[config.mk]
export PLATFORM = asap7
export DESIGN_NAME = param_updown_counter_flat
export DESIGN_NICKNAME = d
export VERILOG_FILES = /design/src/rtl/counter_pkg.sv /design/src/rtl/param_updown_counter_if.sv /design/src/rtl/counter_prescaler.sv /design/src/rtl/param_updown_counter.sv /design/src/flat_wrapper.sv
export SDC_FILE = /design/constraint.sdc
export NUM_CORES = 1
export LEC_CHECK = 0
export BUFFER_PORTS_ARGS = -buffer_cell BUFx4_ASAP7_75t_R
export CAP_MARGIN = 25
export CORE_AREA = 1 1 8.6 7.3
export CORNER = WC
export CTS_CLUSTER_SIZE = 14
export DETAILED_ROUTE_END_ITERATION = 10
export DIE_AREA = 0 0 9.6 8.3
export PLACE_DENSITY = 0.71
export SETUP_SLACK_MARGIN = 10.0
export SYNTH_ARGS = -nofsm -noshare
export SYNTH_HDL_FRONTEND = slang
export SYNTH_SLANG_ARGS = --single-unit
export TNS_END_PERCENT = 50
[constraint.sdc]
# times in ps, capacitances in fF
create_clock -name clk -period 865 [get_ports clk]
set_clock_uncertainty 20 [all_clocks]
set_input_delay 173 -clock clk [delete_from_list [all_inputs] [get_ports clk]]
set_output_delay 173 -clock clk [all_outputs]
set_load 5 [all_outputs]
[src/rtl/counter_pkg.sv]
// Shared types and constants for the parametrised up/down counter.
package counter_pkg;

  localparam int unsigned DEFAULT_WIDTH = 8;

  typedef enum logic [1:0] {
    MODE_WRAP    = 2'b00,
    MODE_SAT     = 2'b01,
    MODE_ONESHOT = 2'b10,
    MODE_HOLD    = 2'b11
  } mode_e;

  typedef enum logic [0:0] {
    ST_RUN  = 1'b0,
    ST_STOP = 1'b1
  } state_e;

endpackage

[src/rtl/param_updown_counter_if.sv]
// Control/status bundle for param_updown_counter.
// Optional capture port pair present only when COUNTER_CAPTURE_EN is defined.
interface param_updown_counter_if #(
  parameter int unsigned WIDTH      = 8,
  parameter int unsigned PRESCALE_W = 4
);
  logic                  en;
  logic                  dir;
  logic [1:0]            mode;
  logic                  load;
  logic [WIDTH-1:0]      load_val;
  logic [PRESCALE_W-1:0] prescale;
  logic [WIDTH-1:0]      count;
  logic                  tc;
  logic                  done;
  logic                  running;
`ifdef COUNTER_CAPTURE_EN
  logic                  capture;
  logic [WIDTH-1:0]      cap_val;

  modport master (
    output en, dir, mode, load, load_val, prescale, capture,
    input  count, tc, done, running, cap_val
  );
  modport slave (
    input  en, dir, mode, load, load_val, prescale, capture,
    output count, tc, done, running, cap_val
  );
`else
  modport master (
    output en, dir, mode, load, load_val, prescale,
    input  count, tc, done, running
  );
  modport slave (
    input  en, dir, mode, load, load_val, prescale,
    output count, tc, done, running
  );
`endif
endinterface

[src/rtl/counter_prescaler.sv]
// Clock-enable divider: tick_o fires once every prescale_i+1 running cycles.
module counter_prescaler #(
  parameter int unsigned PRESCALE_W = 4
) (
  input  logic                  clk_i,
  input  logic                  rst_i,
  input  logic                  clear_i,
  input  logic                  run_i,
  input  logic [PRESCALE_W-1:0] prescale_i,
  output logic                  tick_o
);

  logic [PRESCALE_W-1:0] cnt_q, cnt_d;

  // >= so a prescale lowered below the current count still ends the period at once
  assign tick_o = run_i && (cnt_q >= prescale_i);

  always_comb begin
    cnt_d = cnt_q;
    if (clear_i) begin
      cnt_d = '0;
    end else if (run_i) begin
      cnt_d = tick_o ? '0 : cnt_q + 1'b1;
    end
  end

  always_ff @(posedge clk_i) begin
    if (rst_i) begin
      cnt_q <= '0;
    end else begin
      cnt_q <= cnt_d;
    end
  end

endmodule

[src/rtl/param_updown_counter.sv]
// Up/down counter with terminal value, load, prescaler and wrap/sat/oneshot/hold modes.
// Define COUNTER_CAPTURE_EN to add the capture/cap_val snapshot register.
module param_updown_counter
  import counter_pkg::*;
#(
  parameter int unsigned       WIDTH      = DEFAULT_WIDTH,
  parameter logic [WIDTH-1:0]  MAX_VAL    = '1,
  parameter int unsigned       PRESCALE_W = 4
) (
  input logic                   clk,
  input logic                   rst,
  param_updown_counter_if.slave bus
);

  logic [WIDTH-1:0] count_q, count_d;
  logic             tc_q, tc_d;
  logic             done_q, done_d;
  state_e           state_q, state_d;

  logic             tick;
  logic             run;
  mode_e            mode;
  logic [WIDTH-1:0] load_clamped;
  logic [WIDTH-1:0] step_val;
  logic [WIDTH-1:0] term_val;
  logic             at_term;

  assign mode         = mode_e'(bus.mode);
  assign run          = bus.en && (state_q == ST_RUN);
  assign load_clamped = (bus.load_val > MAX_VAL) ? MAX_VAL : bus.load_val;
  assign term_val     = bus.dir ? MAX_VAL : '0;
  assign at_term      = (count_q == term_val);

  always_comb begin
    if (bus.dir) begin
      step_val = (count_q == MAX_VAL) ? '0 : count_q + 1'b1;
    end else begin
      step_val = (count_q == '0) ? MAX_VAL : count_q - 1'b1;
    end
  end

  counter_prescaler #(
    .PRESCALE_W (PRESCALE_W)
  ) u_prescaler (
    .clk_i      (clk),
    .rst_i      (rst),
    .clear_i    (bus.load),
    .run_i      (run),
    .prescale_i (bus.prescale),
    .tick_o     (tick)
  );

  always_comb begin
    count_d = count_q;
    tc_d    = 1'b0;
    done_d  = done_q;
    state_d = state_q;
    if (bus.load) begin
      count_d = load_clamped;
      done_d  = 1'b0;
      state_d = ST_RUN;
    end else if (tick) begin
      unique case (mode)
        MODE_WRAP:    count_d = step_val;
        MODE_SAT:     count_d = at_term ? count_q : step_val;
        MODE_ONESHOT: count_d = at_term ? count_q : step_val;
        MODE_HOLD:    count_d = count_q;
        default:      count_d = count_q;
      endcase
      // tc only on arrival at the terminal, never while already parked there
      if (mode != MODE_HOLD) begin
        tc_d = (count_d == term_val) && !at_term;
      end
      if ((mode == MODE_ONESHOT) && (count_d == term_val)) begin
        state_d = ST_STOP;
        done_d  = 1'b1;
      end
    end
  end

  always_ff @(posedge clk) begin
    if (rst) begin
      count_q <= '0;
      tc_q    <= 1'b0;
      done_q  <= 1'b0;
      state_q <= ST_RUN;
    end else begin
      count_q <= count_d;
      tc_q    <= tc_d;
      done_q  <= done_d;
      state_q <= state_d;
    end
  end

  assign bus.count   = count_q;
  assign bus.tc      = tc_q;
  assign bus.done    = done_q;
  assign bus.running = (state_q == ST_RUN);

`ifdef COUNTER_CAPTURE_EN
  logic [WIDTH-1:0] cap_q;

  always_ff @(posedge clk) begin
    if (rst) begin
      cap_q <= '0;
    end else if (bus.capture) begin
      cap_q <= count_q;
    end
  end

  assign bus.cap_val = cap_q;
`endif

endmodule

[src/flat_wrapper.sv]
// flat-port wrapper written by rule: the top's interface ports become plain ports
module param_updown_counter_flat import counter_pkg::*;
#(
  parameter int unsigned       WIDTH      = DEFAULT_WIDTH,
  parameter logic [WIDTH-1:0]  MAX_VAL    = '1,
  parameter int unsigned       PRESCALE_W = 4
)
  (clk, rst, bus_en, bus_dir, bus_mode, bus_load, bus_load_val, bus_prescale, bus_count, bus_tc, bus_done, bus_running);
  param_updown_counter_if #(.WIDTH(WIDTH), .PRESCALE_W(PRESCALE_W)) bus_i ();
  input logic clk;
  input logic rst;
  input wire logic [$bits(bus_i.en)-1:0] bus_en;
  input wire logic [$bits(bus_i.dir)-1:0] bus_dir;
  input wire logic [$bits(bus_i.mode)-1:0] bus_mode;
  input wire logic [$bits(bus_i.load)-1:0] bus_load;
  input wire logic [$bits(bus_i.load_val)-1:0] bus_load_val;
  input wire logic [$bits(bus_i.prescale)-1:0] bus_prescale;
  output wire logic [$bits(bus_i.count)-1:0] bus_count;
  output wire logic [$bits(bus_i.tc)-1:0] bus_tc;
  output wire logic [$bits(bus_i.done)-1:0] bus_done;
  output wire logic [$bits(bus_i.running)-1:0] bus_running;
  assign bus_i.en = bus_en;
  assign bus_i.dir = bus_dir;
  assign bus_i.mode = bus_mode;
  assign bus_i.load = bus_load;
  assign bus_i.load_val = bus_load_val;
  assign bus_i.prescale = bus_prescale;
  assign bus_count = bus_i.count;
  assign bus_tc = bus_i.tc;
  assign bus_done = bus_i.done;
  assign bus_running = bus_i.running;
  param_updown_counter #(.WIDTH(WIDTH), .MAX_VAL(MAX_VAL), .PRESCALE_W(PRESCALE_W)) u_core (.clk(clk), .rst(rst), .bus(bus_i));
endmodule
; ---- Word-level counts from Yosys, hierarchy flattened
; Index checks and enable logic that the tools add are counted.
[totals]
register_bits = 14
input_bits = 19
[op_classes]
addsub = 3
bitwise_logic = 3
reduce_logical = 12
n_mux = 11
order_cmp = 1
eq_ne = 7
[op_table]
columns = cell, n
row1 = $mux 8, 9
row2 = $pmux 8 s3, 1
row3 = $eq 8x8->1, 2
row4 = $add 8x1->8 const B, 1
row5 = $eq 8x8->1 const B, 1
row6 = $logic_not 8->1, 1
row7 = $sub 8x1->8 const B, 1
row8 = $add 4x1->4 const B, 1
row9 = $eq 2x2->1 const B, 2
row10 = $ge 4x4->1, 1
row11 = $logic_and 1x1->1, 4
row12 = $mux 4, 1
row13 = $reduce_or 2->1, 2
row14 = $reduce_or 4->1, 1
row15 = $not 1->1, 3
row16 = $eq 2x1->1 const B, 1
row17 = $logic_not 2->1, 1
row18 = $ne 2x2->1 const B, 1
row19 = $reduce_and 2->1, 1
row20 = $reduce_bool 2->1, 1
row21 = $logic_not 1->1, 1

; ---- Longest topological paths before layout
; Gate-level depths: netlist (run 1).
[logic_depth]
ltp_word = 10
ltp_mapped = 9
ltp_nobuf = 7

; ---- Cells and area by module
; A second synthesis (run 1) with hierarchy kept.
[unflattened]
hier_cells = 179
hier_area_um2 = 20.776
[by_module_without_submodules]
columns = mod, seq_area_each_um2, n_inst, area_per_inst_um2, cells_each
row1 = param_updown_counter, 2.916, 1, 17.204, 152
row2 = counter_prescaler, 1.166, 1, 3.572, 27

; ---- Least setup slack after synthesis (run 1)
; No wires, ideal clock.
[synth_path]
path_type = in2reg
start = input bus_dir
end = register u_core.tc_q, in the netlist u_core.bus.tc
path_slack_ps = 263.3
stages = 7
path_buffers = 0
required_ps = 815.0
t_arrival_ps = 551.7
setup_time_ps = 30.0
cell_sequence = INVx1 > OR3x1 > AOI221x1 > OR4x1 > AO22x1 > OR5x1 > AOI21x1
[synth_via]
elab_chain_cells = 8
[synth_rtl]
columns = item, line_no
row1 = start: declaration, flat_wrapper.sv:13  ; input wire logic [$bits(bus_i.dir)-1:0] bus_dir;
row2 = $mux 8, param_updown_counter.sv:31  ; assign term_val = bus.dir ? MAX_VAL : '0;
row3 = $eq 8x8->1, param_updown_counter.sv:32  ; assign at_term = (count_q == term_val);
row4 = $mux 8, "param_updown_counter.sv:65, param_updown_counter.sv:66"
row5 = $pmux 8 s3, param_updown_counter.sv:63  ; unique case (mode)
row6 = $mux 8, param_updown_counter.sv:62  ; end else if (tick) begin
row7 = $mux 8, param_updown_counter.sv:58  ; if (bus.load) begin
row8 = $eq 8x8->1, param_updown_counter.sv:72  ; tc_d = (count_d == term_val) && !at_term;
row9 = $logic_and 1x1->1 *, param_updown_counter.sv:72
row10 = end signal: assignment, param_updown_counter.sv:89  ; tc_q <= tc_d;
row11 = end: declaration, param_updown_counter.sv:16  ; logic tc_q, tc_d;
; Every way passes the cells marked *; elsewhere a longest branch is shown, timed or not. The select of a mux whose other input is x is not followed.
; A chain may end at the register's enable or synchronous reset.

; ---- Worst setup path after layout (run 1)
; Same ends and word-level chain as after synthesis.

==> results.yml, run 1 <==
sta:
  fmax_mhz: 1560
  grt_setup_unrepaired: "no"
  max_slew_margin_pct: 54.9
  period_needed_ps: 642
  setup_viol_count_final: 0
  worstMarginPinSlew_ps: 144
  finalSetupTns_ps: 0
  slew_viol_final: 0
  period_share_pct: 74.2
  hold_viol: 0
detailed_routing:
  viasPerCell: 7.31
  drt-pass1-iter-count: 3
  routed_wirelength_microns: 457
  wire_per_inst_microns: 1.76
  drt-m2-wl_microns: 184
  route.detailed.drc: 0
  drt_iter0_markers: 23
  vias: 1900
  ant_nets: 0
  m4_length_microns: 51
  wl_m3_microns: 205
critical_path:
  crit_path_max_incr_delay_ps: 84
  crit_chain: "BUFx4 -> INVx1 -> OR3x1 -> AOI221x1 -> OR4x1 -> AO22x1 -> OR5x1 -> AOI21x1"
  cp_slowest_cell: "OR4x1"
  critPathBufInv: 2
  worstSetupPathType: "in2reg"
  crit_arrival_ps: 663
  crit_fanout: 15
  crit_family: "simple AND/OR/NAND/NOR gates"
  critical_path_required_ps: 886
  crit_path_end_kind: "flip-flop"
  critPathLaunchType: "primary input"
place:
  port-buffer-count: 29
  hpwl_microns: 363
  dp.cells: 257
  gp_congestion: 0.517
status:
  outcome: "completed"
clock_network:
  cts_buffer_depth: 2
  clock_sinks: 14
  cts_tree: "built"
  hold_buffers: 0
  root_buffer: "BUFx2"
  cts_setup_buffers: 0
  htreeDepth: 1
  cts_made_buffers: 3
  clk_pin_slew_ps: 37
  post_cts_resized: 0
  clock_latency_ps: 62
flow_run:
  cap_violations: 0
power_and_ir_drop:
  p_per_area_mw_per_mm2: 1660
  p_seq_share_pct: 41.4
  intPower_mw: 0.0271
  leakage_nw: 302
  combPwrFrac_pct: 41.0
  ir_worst_vdd_uv: 484
  power.share.clock_pct: 17.6
  switchingPower_mw: 0.0146
  p_sw_share_pct: 34.7
synth:
  yosys_warnings: 1
  ys_seq_area_share_pct: 18.6
  postSynthNetCount: 214
  ys_ff_latch: 14
  ys_types: 32
  post_synth_inst_count: 195
  synth_area_sq_um: 21.9
  avgSynthCellArea_sq_um: 0.113
finish:
  final_cell_mix: "29 x BUFx4, 17 x INVx1, 15 x OA21x2"
  mostFrequentLayoutCell: "BUFx4"
  final_cell_count_no_fill: 260
  syn2layout_area_growth_pct: 15.2
  n_fill_cell: 265
  drive_above_1_share_pct: 35.5
  diodes: 0
  final_net_count: 235
global_routing:
  grt_pass1_vias: 1717
  grt_util_all_layers_pct: 7.28
  grt_pass1_wl_microns: 747
  grt_max_degree: 16
  grt_overflow: 0
floorplan:
  start_util_pct: 46.7
  fp.dieW_microns: 9.60
  io_pins: 30
  die_y_microns: 8.30
  rows: 23
  core_sq_um: 46.9
  dieArea_sq_um: 79.7
worst_hold_path:
  min_path_type: "reg2reg"
## cells in the mapped netlist (all sizes together)
| library cell | number | area [sq um] |
|---|---|---|
| AND2 | 8 | 0.700 |
| AND3 | 13 | 1.14 |
| AND4 | 8 | 0.816 |
| AO21 | 14 | 1.22 |
| AO211 | 1 | 0.233 |
| AO22 | 3 | 0.394 |
| AO221 | 2 | 0.292 |
| AO222 | 1 | 0.175 |
| AO31 | 1 | 0.233 |
| AOI21 | 8 | 0.933 |
| AOI22 | 1 | 0.146 |
| AOI221 | 1 | 0.204 |
| BUF | 13 | 1.18 |
| DFFHQN | 14 | 4.08 |
| INV | 17 | 0.744 |
| MAJ | 1 | 0.131 |
| NAND2 | 14 | 1.22 |
| NAND3 | 2 | 0.321 |
| NOR2 | 9 | 0.787 |
| NOR3 | 2 | 0.321 |
| OA21 | 15 | 1.53 |
| OA211 | 4 | 0.467 |
| OA33 | 1 | 0.146 |
| OAI21 | 3 | 0.350 |
| OR2 | 5 | 0.437 |
| OR3 | 13 | 1.14 |
| OR4 | 11 | 1.12 |
| OR5 | 3 | 0.350 |
| XNOR2 | 5 | 0.802 |
| XOR2 | 2 | 0.321 |
## routing by layer
layer,vias up,GRT usage (%)
M7,-,0
M3,132,13.3
M4,26,2.74
M2,992,18.0
M5,2,1.59
M6,0,0
M1,748,-
## final timing paths
check	start	end	slack, ps	cells past startpoint
max	bus_dir	u_core.bus.tc	223	8
min	u_core.u_prescaler.cnt_q[1]	u_core.u_prescaler.cnt_q[1]	86	2
max reg2reg	u_core.bus.count[1]	u_core.bus.done	236	7
min reg2reg	u_core.u_prescaler.cnt_q[1]	u_core.u_prescaler.cnt_q[1]	86	2
## area by class of cell
cell class	count	area [sq um]	area share [%]
clock buffers	3	0.219	0.865
repair buffers	29	2.96	11.7
inverters	17	0.744	2.94
well taps	46	1.34	5.31
multi-input cells	151	15.9	63.0
flip-flops and latches	14	4.08	16.1
## power groups by stage
stage,logic [mW],clock network [mW],registers [mW]
after global routing,0.0179,0.00798,0.0174
after CTS,0.0171,0.00753,0.0173
after global placement,0.0171,0,0.0179
final,0.0172,0.00740,0.0173
after detailed placement,0.0171,0,0.0179
after floorplan,0.0148,0,0.0167
## metrics by stage
step	cell area [sq um]	hold WS [ps]	worst slack (ps)	util [%]	power (mW)
6_report	25.3	85.7	223	53.9	0.0419
4_1_cts	25.3	86.3	230	53.9	0.0420
2_1_floorplan	21.9	80.4	263	-	0.0315
3_5_place_dp	25.1	86.6	158	53.4	0.0350
3_3_place_gp	25.1	84.5	165	53.4	0.0351
5_1_grt	25.3	90.0	208	53.9	0.0433
## state kept, by name, indices dropped and copies added (netlist names)
signal and cells:
u_core.u_prescaler.cnt_q 4, u_core.bus.done 1, u_core.bus.tc 1, u_core.bus.count 8
## cells by family after synthesis
family,count (synthesis),share of synthesized area (%)
flops,14,18.6
compound gates,55,28.8
buf+inv,30,8.77
fa+ha+maj,1,0.598
simple gates,88,38.1
xor+xnor,7,5.12
## worst register-to-register path, delay by kind of cell (launching register included)
family	cells	stage delay, ps
flops	1	136
simple gates	5	291
compound gates	2	163
No activity file was read; power rests on OpenSTA's default activity.
==> run 2: changes to the inputs <==
--- a/config.mk
+++ b/config.mk
@@ -5,13 +5,14 @@
 export SDC_FILE = /design/constraint.sdc
 export NUM_CORES = 1
 export LEC_CHECK = 0
+export ABC_AREA = 1
 export BUFFER_PORTS_ARGS = -buffer_cell BUFx4_ASAP7_75t_R
 export CAP_MARGIN = 25
-export CORE_AREA = 1 1 8.6 7.3
+export CORE_AREA = 1 1 9.2 7.8
 export CORNER = WC
 export CTS_CLUSTER_SIZE = 14
 export DETAILED_ROUTE_END_ITERATION = 10
-export DIE_AREA = 0 0 9.6 8.3
+export DIE_AREA = 0 0 10.2 8.8
 export PLACE_DENSITY = 0.71
 export SETUP_SLACK_MARGIN = 10.0
 export SYNTH_ARGS = -nofsm -noshare
==> constraint.sdc (replaced) <==
# times in ps, capacitances in fF
create_clock -name clk -period 650 [get_ports clk]
set_clock_uncertainty 20 [all_clocks]
set_input_delay 130 -clock clk [delete_from_list [all_inputs] [get_ports clk]]
set_output_delay 130 -clock clk [all_outputs]
set_load 5 [all_outputs]
==> run 2 against run 1 <==
  * Cell area rose by 17%
  * Clock power is 31% higher
  * Critical path depth grew 5
  * Sequential share of layout area fell by 2.3 points
  * Non-clock buffer count rose by 4
  * First-iteration DRC count rose by 87%
  * Flip-flop and latch count stayed put
  * Register-to-register slack got worse by 180 ps
  * Hold slack got worse by 12 ps
==> results.yml, run 2 <==
status:
  outcome: "completed"
sta:
  worstMarginPinSlew_ps: 143
  holdWs_ps: 73.3
  fmax_mhz: 1690
  hold_viol: 0
  max_slew_margin_pct: 55.3
  period_share_pct: 91.2
  grt_setup_unrepaired: "no"
  finalSetupTns_ps: 0
  setup_ws_ps: 57.2
  slew_viol_final: 0
  setup_viol_count_final: 0
  period_needed_ps: 593
clock_network:
  cts_setup_buffers: 0
  root_buffer: "BUFx2"
  cts_buffer_depth: 2
  cts_tree: "built"
  hold_buffers: 0
  clock_latency_ps: 62
  htreeDepth: 1
  clock_sinks: 14
  post_cts_resized: 0
  cts_made_buffers: 3
  clk_pin_slew_ps: 38
synth:
  ys_ff_latch: 14
  synth_commonest_cells: "37 x NOR2x1, 25 x OAI21x1, 24 x NAND2x1"
  synth_top_area_share_pct: 15.8
  post_synth_inst_count: 229
  ys_types: 30
  synth_area_sq_um: 25.8
  yosys_warnings: 1
  synthArstFlopShare_pct: 0
  yosys_most_used_dff: "DFFHQNx1"
  ys_seq_area_share_pct: 15.8
  post-synth-top-area-cell: "DFFHQNx1"
  yosys-top-cells-area: "DFFHQNx1 16%, NOR2x1 13%, OAI21x1 11%"
  synth_most_common_cell: "NOR2x1"
  avgSynthCellArea_sq_um: 0.113
  postSynthNetCount: 248
power_and_ir_drop:
  p_per_area_mw_per_mm2: 2130
  ir_worst_vdd_uv: 603
  leakage_nw: 341
floorplan:
  core_sq_um: 52.8
  dieArea_sq_um: 89.8
  io_pins: 30
  die_y_microns: 8.80
  fp.dieW_microns: 10.2
  start_util_pct: 48.8
  rows: 24
detailed_routing:
  route.detailed.drc: 0
  vias: 1885
  ant_nets: 0
  viasPerCell: 6.20
  drt-pass1-iter-count: 2
  drt_iter0_markers: 43
  wire_per_inst_microns: 1.66
  routed_wirelength_microns: 506
finish:
  final_net_count: 277
  final_cell_count_no_fill: 304
  diodes: 0
  largest_reg_flops: 8
  seq_area_sq_um: 4.08
  multiInputGateArea_sq_um: 19.2
  final_cell_mix: "37 x NOR2x1, 29 x BUFx4, 25 x OAI21x1"
  drive_above_1_share_pct: 30.5
  syn2layout_area_growth_pct: 14.4
  n_fill_cell: 311
  mostFrequentLayoutCell: "NOR2x1"
critical_path:
  crit_path_max_incr_delay_ps: 120
  reg2reg_slack_ps: 57
  critical_path_required_ps: 670
  critPathLaunchType: "flip-flop"
  worstSetupPathType: "reg2reg"
  crit_arrival_ps: 612
  crit_fanout: 6
  crit_chain: "NOR2x1 -> NAND2x1 -> INVx1 -> NAND2x1 -> AOI21x1 -> AND2x2 -> NAND2x1 -> NAND2x1 -> NOR2x1 -> NAND2x1 -> NOR2x1 -> OAI21x1 -> AOI21x1"
  reg2reg_depth: 13
  cp_slowest_cell: "DFFHQNx1"
  crit_path_end_kind: "flip-flop"
  crit_path_frequent_cell: "NAND2x1"
global_routing:
  grt_pass1_vias: 1746
  grt_max_degree: 17
  grt_pass1_wl_microns: 825
  grt_overflow: 0
  grt_util_all_layers_pct: 7.28
place:
  hpwl_microns: 418
  place_ws_ps: 37.9
  port-buffer-count: 29
  dp.cells: 301
  gp_congestion: 0.552
flow_run:
  cap_violations: 0
worst_hold_path:
  min_path_type: "reg2reg"
  hold_path_depth: 1
==> run 2: final timing paths <==
path	from	to
max	u_core.bus.count[0]	u_core.bus.done
min	u_core.bus.done	u_core.bus.done
max reg2reg	u_core.bus.count[0]	u_core.bus.done
min reg2reg	u_core.bus.done	u_core.bus.done
==> run 2: power by group <==
part / switching [mW] / leakage, nW / total (mW) / internal [mW]
Clock: 0.00598 / 2.83 / 0.00969 / 0.00371
Sequential: 0.00155 / 37.2 / 0.0224 / 0.0208
Combinational: 0.0172 / 301 / 0.0306 / 0.0131
==> run 2: critical path, delay by kind of cell (launching register included) <==
kind / cells / cell delay, ps
AO/OA/AOI/OAI: 3 / 67
AND/OR/NAND/NOR: 9 / 304
buffers and inverters: 1 / 56
flip-flops: 1 / 120
==> run 2: cell families after synthesis <==
kind of cell | count (synthesis) | share of synthesized area, %
compound gates | 68 | 29.7
flops | 14 | 15.8
simple gates | 101 | 38.5
buf+inv | 36 | 9.68
xor+xnor | 10 | 6.23
==> run 2: area by class of cell <==
| cell class | instances | share of cell area [%] |
|---|---|---|
| inverter | 27 | 4.26 |
| clock buffer | 3 | 0.742 |
| multi-input combinational | 179 | 65.1 |
| tap | 48 | 4.75 |
| timing repair buffer | 33 | 11.3 |
| sequential | 14 | 13.9 |
==> run 2: metrics by stage <==
stage                     area [sq um]  utilization [%]  total power, mW
after detailed placement          29.2             55.4           0.0538
final                             29.5             55.8           0.0627
after global routing              29.5             55.8           0.0650
after global placement            29.2             55.4           0.0537
after CTS                         29.5             55.8           0.0631
after floorplan                   25.8                -           0.0490
==> run 2: metal layers <==
layer / routed length (microns) / part of all wire (%) / global-route usage (%) / vias up
M2: 239 / 47 / 19.0 / 992
M5: 15 / 3.0 / 1.38 / 0
M3: 218 / 43 / 12.8 / 74
M7: 0 / 0 / 0 / -
M1: - / - / - / 800
M4: 34 / 6.7 / 2.29 / 19
M6: 0 / 0 / 0 / 0
==> run 3: changes to the inputs <==
--- a/config.mk
+++ b/config.mk
@@ -8,14 +8,16 @@
 export ABC_AREA = 1
 export BUFFER_PORTS_ARGS = -buffer_cell BUFx4_ASAP7_75t_R
 export CAP_MARGIN = 25
-export CORE_AREA = 1 1 9.2 7.8
+export CORE_AREA = 1 1 8.6 7.3
 export CORNER = WC
 export CTS_CLUSTER_SIZE = 14
 export DETAILED_ROUTE_END_ITERATION = 10
-export DIE_AREA = 0 0 10.2 8.8
-export PLACE_DENSITY = 0.71
+export DIE_AREA = 0 0 9.6 8.3
+export PLACE_DENSITY = 0.81
 export SETUP_SLACK_MARGIN = 10.0
 export SYNTH_ARGS = -nofsm -noshare
 export SYNTH_HDL_FRONTEND = slang
+export SYNTH_HIERARCHICAL = 1
+export SYNTH_MINIMUM_KEEP_SIZE = 0
 export SYNTH_SLANG_ARGS = --single-unit
 export TNS_END_PERCENT = 50
==> run 3 against run 2 <==
  * Core utilization grew 8.2 points
  * Non-clock buffer count grew 1
  * Via count grew 7.3%
  * Count of clock-buffer cells in the layout grew 1
  * Register-to-register slack gained 11 ps
  * Largest power group unchanged
  * Highest routed layer unchanged
==> results.yml, run 3 <==
floorplan:
  start_util_pct: 55.5
  die_y_microns: 8.30
  io_pins: 30
  rows: 23
  core_sq_um: 46.9
  dieArea_sq_um: 79.7
  fp.dieW_microns: 9.60
finish:
  drive_above_1_share_pct: 29.9
  largest_reg_flops: 8
  syn2layout_area_growth_pct: 15.2
  final_net_count: 281
  n_fill_cell: 271
  multiInputGateArea_sq_um: 19.5
  diodes: 0
  final_cell_mix: "34 x NOR2x1, 29 x BUFx4, 27 x INVx1"
  seq_area_sq_um: 4.08
  mostFrequentLayoutCell: "NOR2x1"
clock_network:
  clock_latency_ps: 65
  cts_buffer_depth: 2
  post_cts_resized: 0
  clk_pin_slew_ps: 43
  cts_made_buffers: 3
  clock_sinks: 14
  hold_buffers: 0
  root_buffer: "BUFx2"
  cts_tree: "built"
  htreeDepth: 1
  cts_setup_buffers: 0
synth:
  yosys_warnings: 34
  ys_seq_area_share_pct: 15.7
  synth_xor_area_share_pct: 3.69
  postSynthNetCount: 251
  synthArstFlopShare_pct: 0
  ys_ff_latch: 14
  post_synth_inst_count: 232
  synth-compound-area-share_pct: 30.2
  synth_top_area_share_pct: 15.7
  yosys_most_used_dff: "DFFHQNx1"
  post-synth-top-area-cell: "DFFHQNx1"
  yosys.area_share.simple_pct: 40.5
  ys_types: 29
  synth_most_common_cell: "NOR2x1"
  synth_area_sq_um: 26.1
  avgSynthCellArea_sq_um: 0.112
  synth_comb_area_leader: "simple AND/OR/NAND/NOR gates"
  synth_commonest_cells: "34 x NOR2x1, 27 x INVx1, 25 x AOI21x1"
  yosys-top-cells-area: "DFFHQNx1 16%, NOR2x1 11%, AOI21x1 11%"
  synth_adder_area_share_pct: 0.503
detailed_routing:
  routed_wirelength_microns: 525
  drt-pass1-iter-count: 3
  ant_nets: 0
  wire_per_inst_microns: 1.71
  route.detailed.drc: 0
  vias: 2023
  viasPerCell: 6.59
  drt_iter0_markers: 16
sta:
  worstMarginPinSlew_ps: 148
  holdWs_ps: 71.0
  hold_viol: 0
  period_needed_ps: 582
  max_slew_margin_pct: 53.8
  grt_setup_unrepaired: "no"
  slew_viol_final: 0
  period_share_pct: 89.5
  fmax_mhz: 1720
  setup_ws_ps: 68.2
  finalSetupTns_ps: 0
  setup_viol_count_final: 0
global_routing:
  grt_util_all_layers_pct: 8.89
  grt_max_degree: 15
  grt_pass1_wl_microns: 881
  grt_pass1_vias: 1894
  grt_overflow: 0
flow_run:
  cap_violations: 0
critical_path:
  crit_arrival_ps: 605
  crit_fanout: 7
  r2r_start: "u_core/bus.count[0]"
  reg2reg_depth: 12
  critPathLaunchType: "flip-flop"
  reg2reg_slack_ps: 68
  worstSetupPathType: "reg2reg"
  r2r-end: "u_core/state_q"
  startpoint: "u_core/bus.count[0]"
  crit_path_end_kind: "flip-flop"
  critical_path_required_ps: 674
place:
  port-buffer-count: 29
  place_ws_ps: 69.9
  hpwl_microns: 450
  gp_congestion: 0.545
worst_hold_path:
  min_to: "u_core/state_q"
  min_path_type: "reg2reg"
  hold_path_depth: 1
  hold_start: "u_core/state_q"
status:
  outcome: "completed"
power_and_ir_drop:
  ir_worst_vdd_uv: 687
  p_per_area_mw_per_mm2: 2220
  leakage_nw: 341
run 3: worst max-delay path, cell delays in order, from the launching register on:
cell and delay (ps):
DFFHQNx1 136, NAND2x2 59, NOR2x2 45, NAND2x2 34
NOR2x2 27, OAI21x1 38, BUFx2 55, AOI21x1 21
NOR2x1 32, NAND3x1 22, NOR3x1 29, OAI21x1 19
AOI21x1 18
run 3: metrics by stage:
stage	utilization, %	cells	instance area, sq um	power, mW
final	63.9	307	30.0	0.0665
after global routing	63.9	307	30.0	0.0688
after CTS	63.9	307	30.0	0.0668
after detailed placement	63.2	303	29.7	0.0544
after global placement	63.2	303	29.7	0.0542
after floorplan	-	232	26.1	0.0491
run 3: where the power goes:
part	internal, mW	leakage (nW)	switching [mW]	total (mW)
clock	0.00587	4.71	0.00699	0.0129
sequential	0.0208	37.2	0.00185	0.0227
combinational	0.0126	299	0.0181	0.0310
total	0.0393	341	0.0269	0.0665
run 3: cells by family after synthesis:
kind of cell / count (synthesis)
XOR/XNOR: 6
AND/OR/NAND/NOR: 103
AO/OA/AOI/OAI: 68
buffers and inverters: 40
adder cells (fa/ha/maj): 1
flip-flops: 14
run 3: routing by layer:
metal / GRT usage, % / routed length (microns) / up-vias
M2: 21.9 / 201 / 1060
M3: 16.8 / 232 / 126
M7: 0 / 0 / -
M5: 2.09 / 16 / 0
M6: 0 / 0 / 0
M1: - / - / 812
M4: 2.42 / 74 / 25
run 3: layout make-up:
class                   count  share of cell area, %
flip-flops and latches     14                   13.6
well taps                  46                   4.47
multi-input cells         178                   65.0
inverters                  31                   4.71
clock buffers               4                   1.12
repair buffers             34                   11.1
run 3: worst max path at each step:
stage	cells after the start	slack, ps	endpoint
5_1_grt	12	39	u_core/state_q
3_5_place_dp	10	70	u_core/state_q
3_3_place_gp	12	77	u_core/state_q
4_1_cts	12	68	u_core/state_q
6_report	12	68	u_core/state_q
2_1_floorplan	13	111	u_core/state_q
